This design was run with a modified .lib file in place of the original IHP SG13G2 PDK's. Gate delays, capacitances and power were changed (see the excerpt below), so these are not the results of the original IHP SG13G2. The PDK's .lef, .gds and wire RC files are unchanged.

[src/rtl/ibex_vec_ex_seq.sv]
// ibex_vec_ex_seq: multi-beat vector integer execute sequencer.
// Accepts one vector operation (ADD/SUB/AND/OR/XOR/MIN/MAX/REDSUM) at a time,
// processes it 32*LANES bits per beat over NBEATS beats, then holds the result
// until the consumer takes it.
// Ports:
//   clk_i, rst_ni            clock, asynchronous active-low reset
//   valid_i/ready_o          operation offer / block idle and able to accept
//   op_i, vsew_i, vl_i       operation code, element width, active element count
//   vs1_i, vs2_i, vd_old_i   source operands and old destination value
//   kill_i                   synchronous flush, highest priority
//   valid_o/ready_i          result valid / consumer accepts
//   result_o, illegal_o      result vector, illegal-operation flag (with valid_o)
module ibex_vec_ex_seq #(
  parameter int unsigned VLEN  = 128,
  parameter int unsigned LANES = 1
) (
  input  logic                       clk_i,
  input  logic                       rst_ni,
  input  logic                       valid_i,
  output logic                       ready_o,
  input  logic [2:0]                 op_i,
  input  logic [1:0]                 vsew_i,
  input  logic [$clog2(VLEN/8):0]    vl_i,
  input  logic [VLEN-1:0]            vs1_i,
  input  logic [VLEN-1:0]            vs2_i,
  input  logic [VLEN-1:0]            vd_old_i,
  input  logic                       kill_i,
  output logic                       valid_o,
  input  logic                       ready_i,
  output logic [VLEN-1:0]            result_o,
  output logic                       illegal_o
);

  localparam int unsigned NBEATS = VLEN / (32 * LANES);
  localparam int unsigned BW     = 32 * LANES;
  localparam int unsigned VLW    = $clog2(VLEN/8) + 1;
  localparam int unsigned CW     = (NBEATS > 1) ? $clog2(NBEATS) : 1;
  localparam logic [VLW-1:0] VLMAX8  = VLW'(VLEN/8);
  localparam logic [VLW-1:0] VLMAX16 = VLW'(VLEN/16);
  localparam logic [VLW-1:0] VLMAX32 = VLW'(VLEN/32);

  typedef enum logic [1:0] {IDLE, EXEC, DONE} state_e;

  state_e           state_q, state_d;
  logic [2:0]       op_q;
  logic [1:0]       sew_q;
  logic [VLW-1:0]   vl_q;
  logic [VLEN-1:0]  vs1_q, vs2_q;
  logic [VLEN-1:0]  result_q, result_d;
  logic [CW-1:0]    cnt_q;
  logic [31:0]      acc_q, acc_d;
  logic             illegal_q;

  logic             accept, skip, last_beat;
  logic [VLW-1:0]   vlmax, vl_eff;
  logic [BW-1:0]    s1, s2, sd, beat_res;
  logic [31:0]      bsum, red, r;

  // Upper operand bits are zero, so ADD/SUB wrap correctly once truncated to SEW.
  function automatic logic [31:0] elem_op(input logic [2:0] op, input logic [1:0] sew,
                                          input logic [31:0] a, input logic [31:0] b);
    logic signed [31:0] sa, sb;
    logic [31:0]        res;
    case (sew)
      2'b00:   begin sa = {{24{a[7]}},  a[7:0]};  sb = {{24{b[7]}},  b[7:0]};  end
      2'b01:   begin sa = {{16{a[15]}}, a[15:0]}; sb = {{16{b[15]}}, b[15:0]}; end
      default: begin sa = a;                      sb = b;                      end
    endcase
    case (op)
      3'd0:    res = a + b;
      3'd1:    res = a - b;
      3'd2:    res = a & b;
      3'd3:    res = a | b;
      3'd4:    res = a ^ b;
      3'd5:    res = (sa < sb) ? a : b;
      3'd6:    res = (sa > sb) ? a : b;
      default: res = a;
    endcase
    return res;
  endfunction

  always_comb begin
    case (vsew_i)
      2'b00:   vlmax = VLMAX8;
      2'b01:   vlmax = VLMAX16;
      default: vlmax = VLMAX32;
    endcase
    vl_eff = (vl_i > vlmax) ? vlmax : vl_i;
  end

  assign skip      = (vsew_i == 2'b11) || (vl_eff == '0);
  assign accept    = valid_i && ready_o && !kill_i;
  assign last_beat = (cnt_q == CW'(NBEATS-1));

  // State register
  always_ff @(posedge clk_i or negedge rst_ni) begin
    if (!rst_ni) state_q <= IDLE;
    else         state_q <= state_d;
  end

  // Next-state logic
  always_comb begin
    state_d = state_q;
    if (kill_i) begin
      state_d = IDLE;
    end else begin
      case (state_q)
        IDLE:    if (valid_i) state_d = skip ? DONE : EXEC;
        EXEC:    if (last_beat) state_d = DONE;
        DONE:    if (ready_i) state_d = IDLE;
        default: state_d = IDLE;
      endcase
    end
  end

  // Output logic
  always_comb begin
    ready_o   = (state_q == IDLE);
    valid_o   = (state_q == DONE);
    illegal_o = illegal_q;
    result_o  = result_q;
  end

  // Beat datapath: current slice of each operand, elementwise result and
  // partial reduction sum of the active elements in this slice.
  always_comb begin
    s1 = '0;
    s2 = '0;
    sd = '0;
    for (int unsigned b = 0; b < NBEATS; b++) begin
      if (cnt_q == CW'(b)) begin
        s1 = vs1_q[b*BW +: BW];
        s2 = vs2_q[b*BW +: BW];
        sd = result_q[b*BW +: BW];
      end
    end
    beat_res = sd;
    bsum     = '0;
    r        = '0;
    case (sew_q)
      2'b00: begin
        for (int unsigned e = 0; e < BW/8; e++) begin
          if ((32'(cnt_q) * (BW/8) + e) < 32'(vl_q)) begin
            r = elem_op(op_q, sew_q, 32'(s2[e*8 +: 8]), 32'(s1[e*8 +: 8]));
            beat_res[e*8 +: 8] = r[7:0];
            bsum = bsum + 32'(s2[e*8 +: 8]);
          end
        end
      end
      2'b01: begin
        for (int unsigned e = 0; e < BW/16; e++) begin
          if ((32'(cnt_q) * (BW/16) + e) < 32'(vl_q)) begin
            r = elem_op(op_q, sew_q, 32'(s2[e*16 +: 16]), 32'(s1[e*16 +: 16]));
            beat_res[e*16 +: 16] = r[15:0];
            bsum = bsum + 32'(s2[e*16 +: 16]);
          end
        end
      end
      default: begin
        for (int unsigned e = 0; e < BW/32; e++) begin
          if ((32'(cnt_q) * (BW/32) + e) < 32'(vl_q)) begin
            r = elem_op(op_q, sew_q, s2[e*32 +: 32], s1[e*32 +: 32]);
            beat_res[e*32 +: 32] = r;
            bsum = bsum + s2[e*32 +: 32];
          end
        end
      end
    endcase

    acc_d = acc_q + bsum;
    case (sew_q)
      2'b00:   red = acc_d + 32'(vs1_q[7:0]);
      2'b01:   red = acc_d + 32'(vs1_q[15:0]);
      default: red = acc_d + vs1_q[31:0];
    endcase

    // result_q was preloaded with vd_old, so tail and non-element-0 REDSUM
    // positions are already correct and only active data is overwritten.
    result_d = result_q;
    if (op_q != 3'd7) begin
      for (int unsigned b = 0; b < NBEATS; b++) begin
        if (cnt_q == CW'(b)) result_d[b*BW +: BW] = beat_res;
      end
    end else if (last_beat) begin
      case (sew_q)
        2'b00:   result_d[7:0]  = red[7:0];
        2'b01:   result_d[15:0] = red[15:0];
        default: result_d[31:0] = red;
      endcase
    end
  end

  always_ff @(posedge clk_i or negedge rst_ni) begin
    if (!rst_ni) begin
      op_q      <= '0;
      sew_q     <= '0;
      vl_q      <= '0;
      vs1_q     <= '0;
      vs2_q     <= '0;
      result_q  <= '0;
      cnt_q     <= '0;
      acc_q     <= '0;
      illegal_q <= 1'b0;
    end else if (accept) begin
      op_q      <= op_i;
      sew_q     <= vsew_i;
      vl_q      <= vl_eff;
      vs1_q     <= vs1_i;
      vs2_q     <= vs2_i;
      result_q  <= vd_old_i;
      cnt_q     <= '0;
      acc_q     <= '0;
      illegal_q <= (vsew_i == 2'b11);
    end else if (state_q == EXEC && !kill_i) begin
      result_q  <= result_d;
      acc_q     <= acc_d;
      cnt_q     <= cnt_q + 1'b1;
    end
  end

endmodule

[config.mk]
export PLATFORM = ihp-sg13g2
export DESIGN_NAME = ibex_vec_ex_seq
export DESIGN_NICKNAME = d
export VERILOG_FILES = /design/src/rtl/ibex_vec_ex_seq.sv
export SDC_FILE = /design/constraint.sdc
export NUM_CORES = 2
export LEC_CHECK = 0
export BUFFER_PORTS_ARGS = -buffer_cell sg13g2_buf_2
export CAP_MARGIN = 20
export CORE_AREA = 25 25 344 410
export CTS_BUF_LIST = sg13g2_buf_8
export DETAILED_ROUTE_END_ITERATION = 10
export DIE_AREA = 0 0 369 435
export GPL_TIMING_DRIVEN = 0
export LIB_FILES = /design/modified/sg13g2_stdcell_typ_1p20V_25C.lib
export PLACE_DENSITY = 0.8
export SYNTH_ARGS = -nofsm -noshare
export SYNTH_HDL_FRONTEND = slang
export SYNTH_SLANG_ARGS = --single-unit
[constraint.sdc]
create_clock -name clk_i -period 18.2 [get_ports clk_i]
set_input_delay 3.64 -clock clk_i [delete_from_list [all_inputs] [get_ports clk_i]]
set_output_delay 3.64 -clock clk_i [all_outputs]
set_load 0.005 [all_outputs]
[ihp-sg13g2_excerpts/config.mk]
# Some lines of ihp-sg13g2/config.mk
# The design's config.mk overrides what is set with ?=.
export DONT_USE_CELLS += \
sg13g2_lgcp_1 \
sg13g2_sighold \
sg13g2_slgcp_1 \
sg13g2_dfrbp_2
export CORE_MARGIN ?= 17.5
export PLACE_DENSITY ?= 0.65
export MIN_ROUTING_LAYER    ?= Metal2
export MAX_ROUTING_LAYER    ?= Metal5
[ihp-sg13g2_excerpts/tech.lef]
# Some lines of ihp-sg13g2/lef/sg13g2_tech.lef
LAYER Metal2
  TYPE ROUTING ;
  DIRECTION VERTICAL ;
  PITCH 0.48 ;
  WIDTH 0.20 ;
END Metal2
LAYER Metal3
  TYPE ROUTING ;
  DIRECTION HORIZONTAL ;
  PITCH 0.42 ;
  WIDTH 0.20 ;
END Metal3
LAYER Metal4
  TYPE ROUTING ;
  DIRECTION VERTICAL ;
  PITCH 0.48 ;
  WIDTH 0.20 ;
END Metal4
LAYER Metal5
  TYPE ROUTING ;
  DIRECTION HORIZONTAL ;
  PITCH 0.42 ;
  WIDTH 0.20 ;
END Metal5
# Some lines of ihp-sg13g2/lef/sg13g2_stdcell.lef
SITE CoreSite
  CLASS CORE ;
  SIZE 0.48 BY 3.78 ;
END CoreSite
[ihp-sg13g2_excerpts/setRC.tcl]
# Some lines of ihp-sg13g2/setRC.tcl
# kohm/um and pF/um, for estimates until the routed wires are extracted.
set_layer_rc -layer Metal2 -resistance 2.53519E-03 -capacitance 1.69121E-04
set_layer_rc -layer Metal3 -resistance 1.54329E-03 -capacitance 1.82832E-04
set_layer_rc -layer Metal4 -resistance 6.31424E-04 -capacitance 1.66454E-04
set_layer_rc -layer Metal5 -resistance 6.84051E-04 -capacitance 8.57431E-05
set_wire_rc -signal -resistance 2.07259E-03 -capacitance 1.73072E-04
set_wire_rc -clock -resistance 2.48603E-03 -capacitance 1.44812E-04
[ihp-sg13g2_excerpts/modified/cells.lib]
/* Modified .lib (not the original IHP SG13G2 values) */
/* An excerpt, not the whole library; the values are the modified ones that the flow read. Cells:
   for some kinds of gate, the type with the most instances after synthesis. It also covers part of
   the worst setup path after layout. Some of that path's arcs have their delay table, with only the
   index points near the path's slews and loads. Where several tables fit an arc's edges, the
   slowest sets its delay; tables that set no delay on this path are left out. The other tables are
   samples, cut to their first index points. Everything else is left out. */
/* /design/modified/sg13g2_stdcell_typ_1p20V_25C.lib (modified) */
library (sg13g2_stdcell_typ_1p20V_25C) {
  delay_model : table_lookup;
  capacitive_load_unit (1,pf);
  leakage_power_unit : "1pW";
  time_unit : "1ns";
  voltage_unit : "1V";
  nom_voltage : 1.2;
  power_lut_template (POWER_7x7ds1) {
    variable_1 : input_transition_time;
    variable_2 : total_output_net_capacitance;
  }
  lu_table_template (TIMING_DELAY_7x7ds1) {
    variable_1 : input_net_transition;
    variable_2 : total_output_net_capacitance;
  }
  power_lut_template (passive_POWER_7x1ds1) {
    variable_1 : input_transition_time;
  }
  cell (sg13g2_a21oi_1) {
    area : 9.072;
    cell_leakage_power : 70.9757;
    pin (Y) {
      direction : "output";
      function : "!((A1*A2)+B1)";
    }
    pin (A1) {
      direction : "input";
      capacitance : 0.00262211;
    }
    pin (A2) {
      direction : "input";
      capacitance : 0.00265306;
    }
    pin (B1) {
      direction : "input";
      capacitance : 0.00250411;
    }
  }
  cell (sg13g2_a221oi_1) {
    area : 14.5152;
    pin (Y) {
      direction : "output";
      function : "!((A1*A2)+(B1*B2)+C1)";
      timing () {
        related_pin : "B2";
        timing_sense : negative_unate;
        timing_type : combinational;
        when : "(A1 * !A2 * B1 * !C1)";
        cell_rise (TIMING_DELAY_7x7ds1) {
          index_1 ("0.0186, 0.0966, 0.174");
          index_2 ("0.001, 0.0234");
          values ( \
            "0.172811, 0.494109", \
            "0.21939, 0.54352", \
            "0.253557, 0.586589" \
          );
        }
      }
    }
    pin (A1) {
      direction : "input";
      capacitance : 0.0025809;
    }
    pin (A2) {
      direction : "input";
      capacitance : 0.00261215;
    }
    pin (B1) {
      direction : "input";
      capacitance : 0.00254434;
    }
    pin (B2) {
      direction : "input";
      capacitance : 0.00262791;
    }
    pin (C1) {
      direction : "input";
      capacitance : 0.00248463;
    }
  }
  cell (sg13g2_and2_1) {
    area : 9.072;
    cell_leakage_power : 129.353;
    pin (X) {
      direction : "output";
      function : "(A*B)";
      timing () {
        related_pin : "A";
        timing_sense : positive_unate;
        timing_type : combinational;
        cell_rise (TIMING_DELAY_7x7ds1) {
          index_1 ("0.0186, 0.0966, 0.174");
          index_2 ("0.001, 0.0234");
          values ( \
            "0.12928, 0.26341", \
            "0.19205, 0.328078", \
            "0.233241, 0.37088" \
          );
        }
      }
    }
    pin (A) {
      direction : "input";
      capacitance : 0.00233916;
    }
    pin (B) {
      direction : "input";
      capacitance : 0.00233323;
    }
  }
  cell (sg13g2_buf_1) {
    area : 7.2576;
    cell_leakage_power : 138.999;
    pin (X) {
      direction : "output";
      function : "A";
    }
    pin (A) {
      direction : "input";
      capacitance : 0.00242183;
    }
  }
  cell (sg13g2_buf_2) {
    area : 9.072;
    pin (X) {
      direction : "output";
      function : "A";
      timing () {
        related_pin : "A";
        timing_sense : positive_unate;
        timing_type : combinational;
        cell_rise (TIMING_DELAY_7x7ds1) {
          index_1 ("0.174, 0.3294");
          index_2 ("0.001, 0.0468, 0.078");
          values ( \
            "0.135393, 0.218993, 0.269345", \
            "0.175711, 0.264175, 0.313706" \
          );
        }
      }
    }
    pin (A) {
      direction : "input";
      capacitance : 0.00280261;
    }
  }
  cell (sg13g2_dfrbpq_1) {
    area : 48.9888;
    cell_leakage_power : 362.466;
    pin (Q) {
      direction : "output";
      function : "IQ";
      timing () {
        related_pin : "CLK";
        timing_sense : non_unate;
        timing_type : rising_edge;
        cell_rise (TIMING_DELAY_7x7ds1) {
          index_1 ("0.0186, 0.0966");
          index_2 ("0.001, 0.0234");
          values ( \
            "0.317313, 0.449759", \
            "0.393582, 0.527195" \
          );
        }
      }
    }
    pin (CLK) {
      direction : "input";
      capacitance : 0.00290816;
      internal_power () {
        rise_power (passive_POWER_7x1ds1) {
          index_1 ("0.0186, 0.0966");
          values ( \
            "0.013698, 0.013219" \
          );
        }
      }
    }
    pin (D) {
      direction : "input";
      capacitance : 0.0014906;
    }
    pin (RESET_B) {
      direction : "input";
      capacitance : 0.00534099;
    }
    ff (IQ,IQN) {
      clear : "RESET_B'";
      clocked_on : "CLK";
      next_state : "D";
    }
  }
  cell (sg13g2_inv_1) {
    area : 5.4432;
    cell_leakage_power : 83.7943;
    pin (Y) {
      direction : "output";
      function : "!(A)";
      timing () {
        related_pin : "A";
        timing_sense : negative_unate;
        timing_type : combinational;
        cell_rise (TIMING_DELAY_7x7ds1) {
          index_1 ("0.0186, 0.0966");
          index_2 ("0.001, 0.0234");
          values ( \
            "0.0283793, 0.117158", \
            "0.0549701, 0.175783" \
          );
        }
      }
    }
    pin (A) {
      direction : "input";
      capacitance : 0.00232263;
    }
  }
  cell (sg13g2_mux2_1) {
    area : 18.144;
    cell_leakage_power : 160.12;
    pin (X) {
      direction : "output";
      function : "(!S*A0)+(S*A1)";
      timing () {
        related_pin : "A0";
        timing_sense : positive_unate;
        timing_type : combinational;
        cell_rise (TIMING_DELAY_7x7ds1) {
          index_1 ("0.0186, 0.0966");
          index_2 ("0.001, 0.0234");
          values ( \
            "0.0894269, 0.169364", \
            "0.129626, 0.209939" \
          );
        }
      }
      internal_power () {
        related_pin : "S";
        rise_power (POWER_7x7ds1) {
          index_1 ("0.0186, 0.0966");
          index_2 ("0.001, 0.0234");
          values ( \
            "0.00880447, 0.00917365", \
            "0.00871587, 0.00906633" \
          );
        }
      }
    }
    pin (A0) {
      direction : "input";
      capacitance : 0.00222444;
    }
    pin (A1) {
      direction : "input";
      capacitance : 0.00230769;
    }
    pin (S) {
      direction : "input";
      capacitance : 0.00404025;
    }
  }
  cell (sg13g2_nand2_1) {
    area : 7.2576;
    cell_leakage_power : 69.8712;
    pin (Y) {
      direction : "output";
      function : "!(A*B)";
    }
    pin (A) {
      direction : "input";
      capacitance : 0.00274163;
    }
    pin (B) {
      direction : "input";
      capacitance : 0.00282921;
    }
  }
  cell (sg13g2_nand2_2) {
    area : 10.8864;
    pin (Y) {
      direction : "output";
      function : "!(A*B)";
      timing () {
        related_pin : "B";
        timing_sense : negative_unate;
        timing_type : combinational;
        cell_fall (TIMING_DELAY_7x7ds1) {
          index_1 ("0.0186, 0.0966, 0.174");
          index_2 ("0.001, 0.0468");
          values ( \
            "0.0597008, 0.237069", \
            "0.102093, 0.302872", \
            "0.125893, 0.359031" \
          );
        }
      }
    }
    pin (A) {
      direction : "input";
      capacitance : 0.00531204;
    }
    pin (B) {
      direction : "input";
      capacitance : 0.00542747;
    }
  }
  cell (sg13g2_nor2_1) {
    area : 7.2576;
    cell_leakage_power : 68.8265;
    pin (Y) {
      direction : "output";
      function : "!(A+B)";
      timing () {
        related_pin : "B";
        timing_sense : negative_unate;
        timing_type : combinational;
        cell_fall (TIMING_DELAY_7x7ds1) {
          index_1 ("0.3294, 0.6408");
          index_2 ("0.001, 0.0234, 0.039");
          values ( \
            "0.0881526, 0.263116, 0.335752", \
            "0.111774, 0.359405, 0.458337" \
          );
        }
      }
    }
    pin (A) {
      direction : "input";
      capacitance : 0.00282783;
    }
    pin (B) {
      direction : "input";
      capacitance : 0.00271473;
    }
  }
  cell (sg13g2_o21ai_1) {
    area : 9.072;
    cell_leakage_power : 158.3;
    pin (Y) {
      direction : "output";
      function : "!((A1+A2)*B1)";
      timing () {
        related_pin : "A2";
        timing_sense : negative_unate;
        timing_type : combinational;
        cell_rise (TIMING_DELAY_7x7ds1) {
          index_1 ("0.0966, 0.174, 0.3294");
          index_2 ("0.001, 0.0234");
          values ( \
            "0.161731, 0.463665", \
            "0.199717, 0.527703", \
            "0.25452, 0.646745" \
          );
        }
      }
      internal_power () {
        related_pin : "B1";
        rise_power (POWER_7x7ds1) {
          index_1 ("0.0186, 0.0966");
          index_2 ("0.001, 0.0234");
          values ( \
            "0.00203685, 0.00265452", \
            "0.00185239, 0.00237064" \
          );
        }
      }
    }
    pin (A1) {
      direction : "input";
      capacitance : 0.00394471;
    }
    pin (A2) {
      direction : "input";
      capacitance : 0.0039085;
    }
    pin (B1) {
      direction : "input";
      capacitance : 0.00375527;
    }
  }
  cell (sg13g2_or2_1) {
    area : 9.072;
    cell_leakage_power : 96.5118;
    pin (X) {
      direction : "output";
      function : "(A+B)";
      timing () {
        related_pin : "A";
        timing_sense : positive_unate;
        timing_type : combinational;
        cell_rise (TIMING_DELAY_7x7ds1) {
          index_1 ("0.0186, 0.0966");
          index_2 ("0.001, 0.0234");
          values ( \
            "0.081168, 0.176171", \
            "0.134684, 0.23044" \
          );
        }
      }
    }
    pin (A) {
      direction : "input";
      capacitance : 0.00202437;
    }
    pin (B) {
      direction : "input";
      capacitance : 0.00188364;
    }
  }
  cell (sg13g2_xnor2_1) {
    area : 14.5152;
    cell_leakage_power : 204.505;
    pin (Y) {
      direction : "output";
      function : "!(A^B)";
      timing () {
        related_pin : "A";
        timing_sense : non_unate;
        timing_type : combinational;
        cell_rise (TIMING_DELAY_7x7ds1) {
          index_1 ("0.0186, 0.0966, 0.174, 0.3294");
          index_2 ("0.0234, 0.039");
          values ( \
            "0.378422, 0.560984", \
            "0.443723, 0.627024", \
            "0.500125, 0.685009", \
            "0.599889, 0.796649" \
          );
        }
      }
    }
    pin (A) {
      direction : "input";
      capacitance : 0.00505961;
    }
    pin (B) {
      direction : "input";
      capacitance : 0.00457948;
    }
  }
}
# results with the modified .lib
* Use of the excerpt's cells after synthesis *
cells by type
  cell                           count  total area (sq um)
  o21ai_1                        655    5942.2
  buf_1                          518    3759.4
  nand2_1                        497    3607.0
  nor2_1                         479    3476.4
  dfrbpq_1                       431    21114.2
  a21oi_1                        412    3737.7
  mux2_1                         299    5425.1
  xnor2_1                        230    3338.5
  inv_1                          146    794.7
  a221oi_1                       143    2075.7
  buf_2                          99     898.1
  and2_1                         91     825.6
  or2_1                          48     435.5
  nand2_2                        5      54.4
  types not in the excerpt (26)  1085   14570.2
  all cells                      5138   70054.6

* Worst setup path after layout, arc by arc *
With extracted wires. A load is pins plus wire; the timer also models wire resistance, so a delay can differ from the table's value at that load.

launch
  path kind = register to register
  clock arrival at the launching flip-flop = 0.4122 ns

arcs
  cell               arc       transitions   wire delay to the input (ns)  slew at the input (ns)  output load (pF)  arc delay (ns)
  dfrbpq_1           CLK -> Q  rise -> rise  0.0000                        0.0420                  0.0098            0.3922
  buf_8              A -> X    rise -> rise  0.0000                        0.0999                  0.0633            0.1367
  buf_16             A -> X    rise -> rise  0.0010                        0.0527                  0.0223            0.0881
  buf_1              A -> X    rise -> rise  0.0002                        0.0242                  0.0654            0.2689
  buf_4              A -> X    rise -> rise  0.0019                        0.3103                  0.0298            0.2375
  buf_1              A -> X    rise -> rise  0.0002                        0.0648                  0.0578            0.2656
  buf_8              A -> X    rise -> rise  0.0007                        0.2752                  0.0101            0.1671
  buf_1              A -> X    rise -> rise  0.0000                        0.0360                  0.0809            0.3234
  buf_8              A -> X    rise -> rise  0.0040                        0.3825                  0.0318            0.2020
  buf_1              A -> X    rise -> rise  0.0005                        0.0510                  0.0748            0.3127
  buf_4              A -> X    rise -> rise  0.0007                        0.3541                  0.0243            0.2443
  buf_1              A -> X    rise -> rise  0.0003                        0.0621                  0.0473            0.2308
  [... 38 more ...]  --        --            --                            --                      --                --
  nand3_1            B -> Y    rise -> fall  0.0002                        0.1067                  0.0113            0.2646
  o21ai_1            A2 -> Y   fall -> rise  0.0002                        0.2283                  0.0044            0.2725
  buf_2              A -> X    rise -> rise  0.0000                        0.2019                  0.0329            0.2011
  nand2_2            B -> Y    rise -> fall  0.0004                        0.0918                  0.0097            0.1374
  xnor2_1            A -> Y    fall -> rise  0.0000                        0.1202                  0.0332            0.5761
  o21ai_1            B1 -> Y   rise -> fall  0.0005                        0.6630                  0.0046            0.2456
  o21ai_1            A2 -> Y   fall -> rise  0.0000                        0.2296                  0.0136            0.4173
  nor2_1             B -> Y    rise -> fall  0.0002                        0.3471                  0.0046            0.1180
  buf_4              A -> X    fall -> fall  0.0000                        0.0946                  0.0300            0.1370
  a221oi_1           B2 -> Y   fall -> rise  0.0003                        0.0440                  0.0148            0.3870
  a21o_2             A2 -> X   rise -> rise  0.0003                        0.3963                  0.0062            0.3385
  nand3_1            B -> Y    rise -> fall  0.0001                        0.0639                  0.0080            0.1993

end of the path
  arrival = 15.3957 ns
  required time = 18.2443 ns
  slack = 2.8486 ns

# results with the modified .lib
==> impl_metrics.env <==
export IMPL_status="finished clean"
export IMPL_grt_ovfl_total=0
export IMPL_start_util_pct=57.7
export IMPL_detail_route_wl_per_cell_um=40.3
export IMPL_final_antenna_net_count=0
export IMPL_setup_viol=0
export IMPL_reg2reg_slack_ns=2.85
export IMPL_netlist_area_um2=70100
export IMPL_cts_root_buf="buf_8"
export IMPL_synth_cells=5138
export IMPL_hpwlAfterDp_um=213000
export IMPL_cp_arrival_ns=15.40
export IMPL_antenna_found_initial=1
export IMPL_cts_htree_levels=3
export IMPL_yosys_area_top_type_share_pct=30.1
export IMPL_drv_cap=0
export IMPL_drv_fanout=0
export IMPL_cts_tree="done"
export IMPL_clkSinkCount=431
export IMPL_cts_hold_buf=0
export IMPL_die_x_um=369
export IMPL_final_common_cell="buf_1"
export IMPL_yosys_area_top_type="dfrbpq_1"
export IMPL_clk_path_buf_depth=3
export IMPL_coreArea_um2=121000
export IMPL_drt_total_wl_um=248000
export IMPL_path_class="register to register"
export IMPL_hold_path_class="register to register"
export IMPL_clk_pin_slew_worst_paths_ns=0.04
export IMPL_cp_required_ns=18.24
export IMPL_yosys_warnings=1
export IMPL_cts_setup_buffers=0
export IMPL_grt_usage_pct=19.4
export IMPL_path_max_fanout=8
export IMPL_cp_start_kind="register"
export IMPL_mostFrequentLayoutCells="buf_1, o21ai_1, buf_2"
export IMPL_n_antenna_cell=0
export IMPL_synth_seq_cells=431
export IMPL_worst_skew_pair_late_latency_ns=0.43
export IMPL_cp_common_cell="buf_1"
export IMPL_finalWeightedCongestion=0.640
export IMPL_io_pins=530
export IMPL_finalHoldViolCount=0
export IMPL_ys_types=40
export IMPL_worst_slew_pin_slew_ns=0.736
export IMPL_drive_gt1_share_pct=12.8
export IMPL_synth_ff_type="dfrbpq_1"
export IMPL_end_kind="register"
export IMPL_fin_crit_sh_pct=84.3
export IMPL_nNetsFinal=6549
export IMPL_rows=101
export IMPL_drt_pass1_iterations=6
export IMPL_rsz0062_at_grt="no"
export IMPL_maxSlewViolCount=0
export IMPL_clock_skew_ns=0.0316
export IMPL_avgViaCountPerCell=7.26
export IMPL_ys_seq_area_share_pct=30.1
export IMPL_drc=0
export IMPL_avgSynthCellArea_um2=13.6
export IMPL_min_period_ns=15.35
export IMPL_area_growth_pct=13.4
export IMPL_grt_pass1_wl_um=347000
export IMPL_tap_cells=0
export IMPL_syn_nets=5537
export IMPL_yosys_top_cells_area="dfrbpq_1, o21ai_1, mux2_1"
export IMPL_io_buffers=524
export IMPL_cts_buffers=64
export IMPL_cp_slowest_cell="xnor2_1"
export IMPL_grt_pass1_vias=41900
export IMPL_grt_max_degree=9
export IMPL_tns_ns=0
export IMPL_die_h_um=435
export IMPL_nFillCells=6343
export IMPL_via_count=44700
export IMPL_dr_first_iter_drc_count=5195
export IMPL_timing_slew_headroom_pct=70.7
export IMPL_cpPeakStageDelay_ns=0.58
export IMPL_fmax_mhz=65.1
export IMPL_ctsResizeCount=0
export IMPL_die_area_um2=161000
-- through the flow --
stage / hold WS (ns) / std cells / setup slack, ns / area (µm²) / util (%)
finish: 0.562 / 6154 / 2.85 / 79500 / 65.4
global placement: 0.541 / 5662 / 6.08 / 74800 / 61.6
global route: 0.577 / 6154 / 1.93 / 79500 / 65.4
floorplan: 0.523 / 5138 / 7.87 / 70100 / -
CTS: 0.568 / 6154 / 3.23 / 79500 / 65.4
detailed placement: 0.544 / 6084 / 3.32 / 77900 / 64.1
-- routing by layer --
metal   track usage [%]  routed length, µm  vias up
Metal4             7.38              43500      234
Metal5            0.568               3040        -
Metal1                -                  -    20300
Metal3             28.9             103000     3419
Metal2             42.8              98200    20700
-- area by class of cell --
type	instances	area (µm²)	area share, %
timing repair buffer	946	7820	9.84
multi-input combinational	3875	42300	53.2
buffer	684	5830	7.33
clock inverter	4	25.4	0.0320
clock buffer	66	1560	1.96
sequential	431	21100	26.6
inverter	148	809	1.02
-- cells in the mapped netlist, types with 129 or more instances --
master,n
o21ai_1,655
buf_1,518
nand2_1,497
nor2_1,479
dfrbpq_1,431
a21oi_1,412
mux2_1,299
xnor2_1,230
inv_1,146
nand3_1,145
a221oi_1,143
a22oi_1,129
-- critical path, delay by kind of cell, from the launching register on --
| kind | cells | cell delay, ns |
|---|---|---|
| compound gates | 19 | 4.96 |
| xor+xnor | 1 | 0.58 |
| buf+inv | 35 | 7.66 |
| flops | 1 | 0.39 |
| mux | 1 | 0.32 |
| simple gates | 5 | 1.10 |
-- cells by family (layout without fill, tap and decap cells) --
family                    Yosys count  count (layout)  share of synthesized area [%]
AOI/OAI and AO/OA                1450            1450                           20.8
xor gates and xnor gates          304             304                           6.30
buffers and inverters             832            1848                           9.47
DFF                               431             431                           30.1
muxes                             385             385                           12.4
and+or+nand+nor                  1736            1736                           20.8
-- flip-flops by register name (all words and copies together), names as in the netlist --
signal	flops
sew_q	2
acc_q	32
illegal_o	1
cnt_q	2
vs1_q	128
op_q	3
state_q	2
vl_q	5
result_o	128
vs2_q	128
-- final timing paths --
kind,from,to,depth (start not counted)
setup / recovery,cnt_q[0],result_o[30],61
hold / removal,vs2_q[118],vs2_q[118],1
setup reg to reg,cnt_q[0],result_o[30],61
hold reg to reg,vs2_q[118],vs2_q[118],1
max in group asynchronous,rst_ni,vs1_q[126],6
min in group asynchronous,rst_ni,op_q[1],2
Power is not shown: default switching activity piles up to over one toggle a cycle in this logic, so the estimate is an artifact.
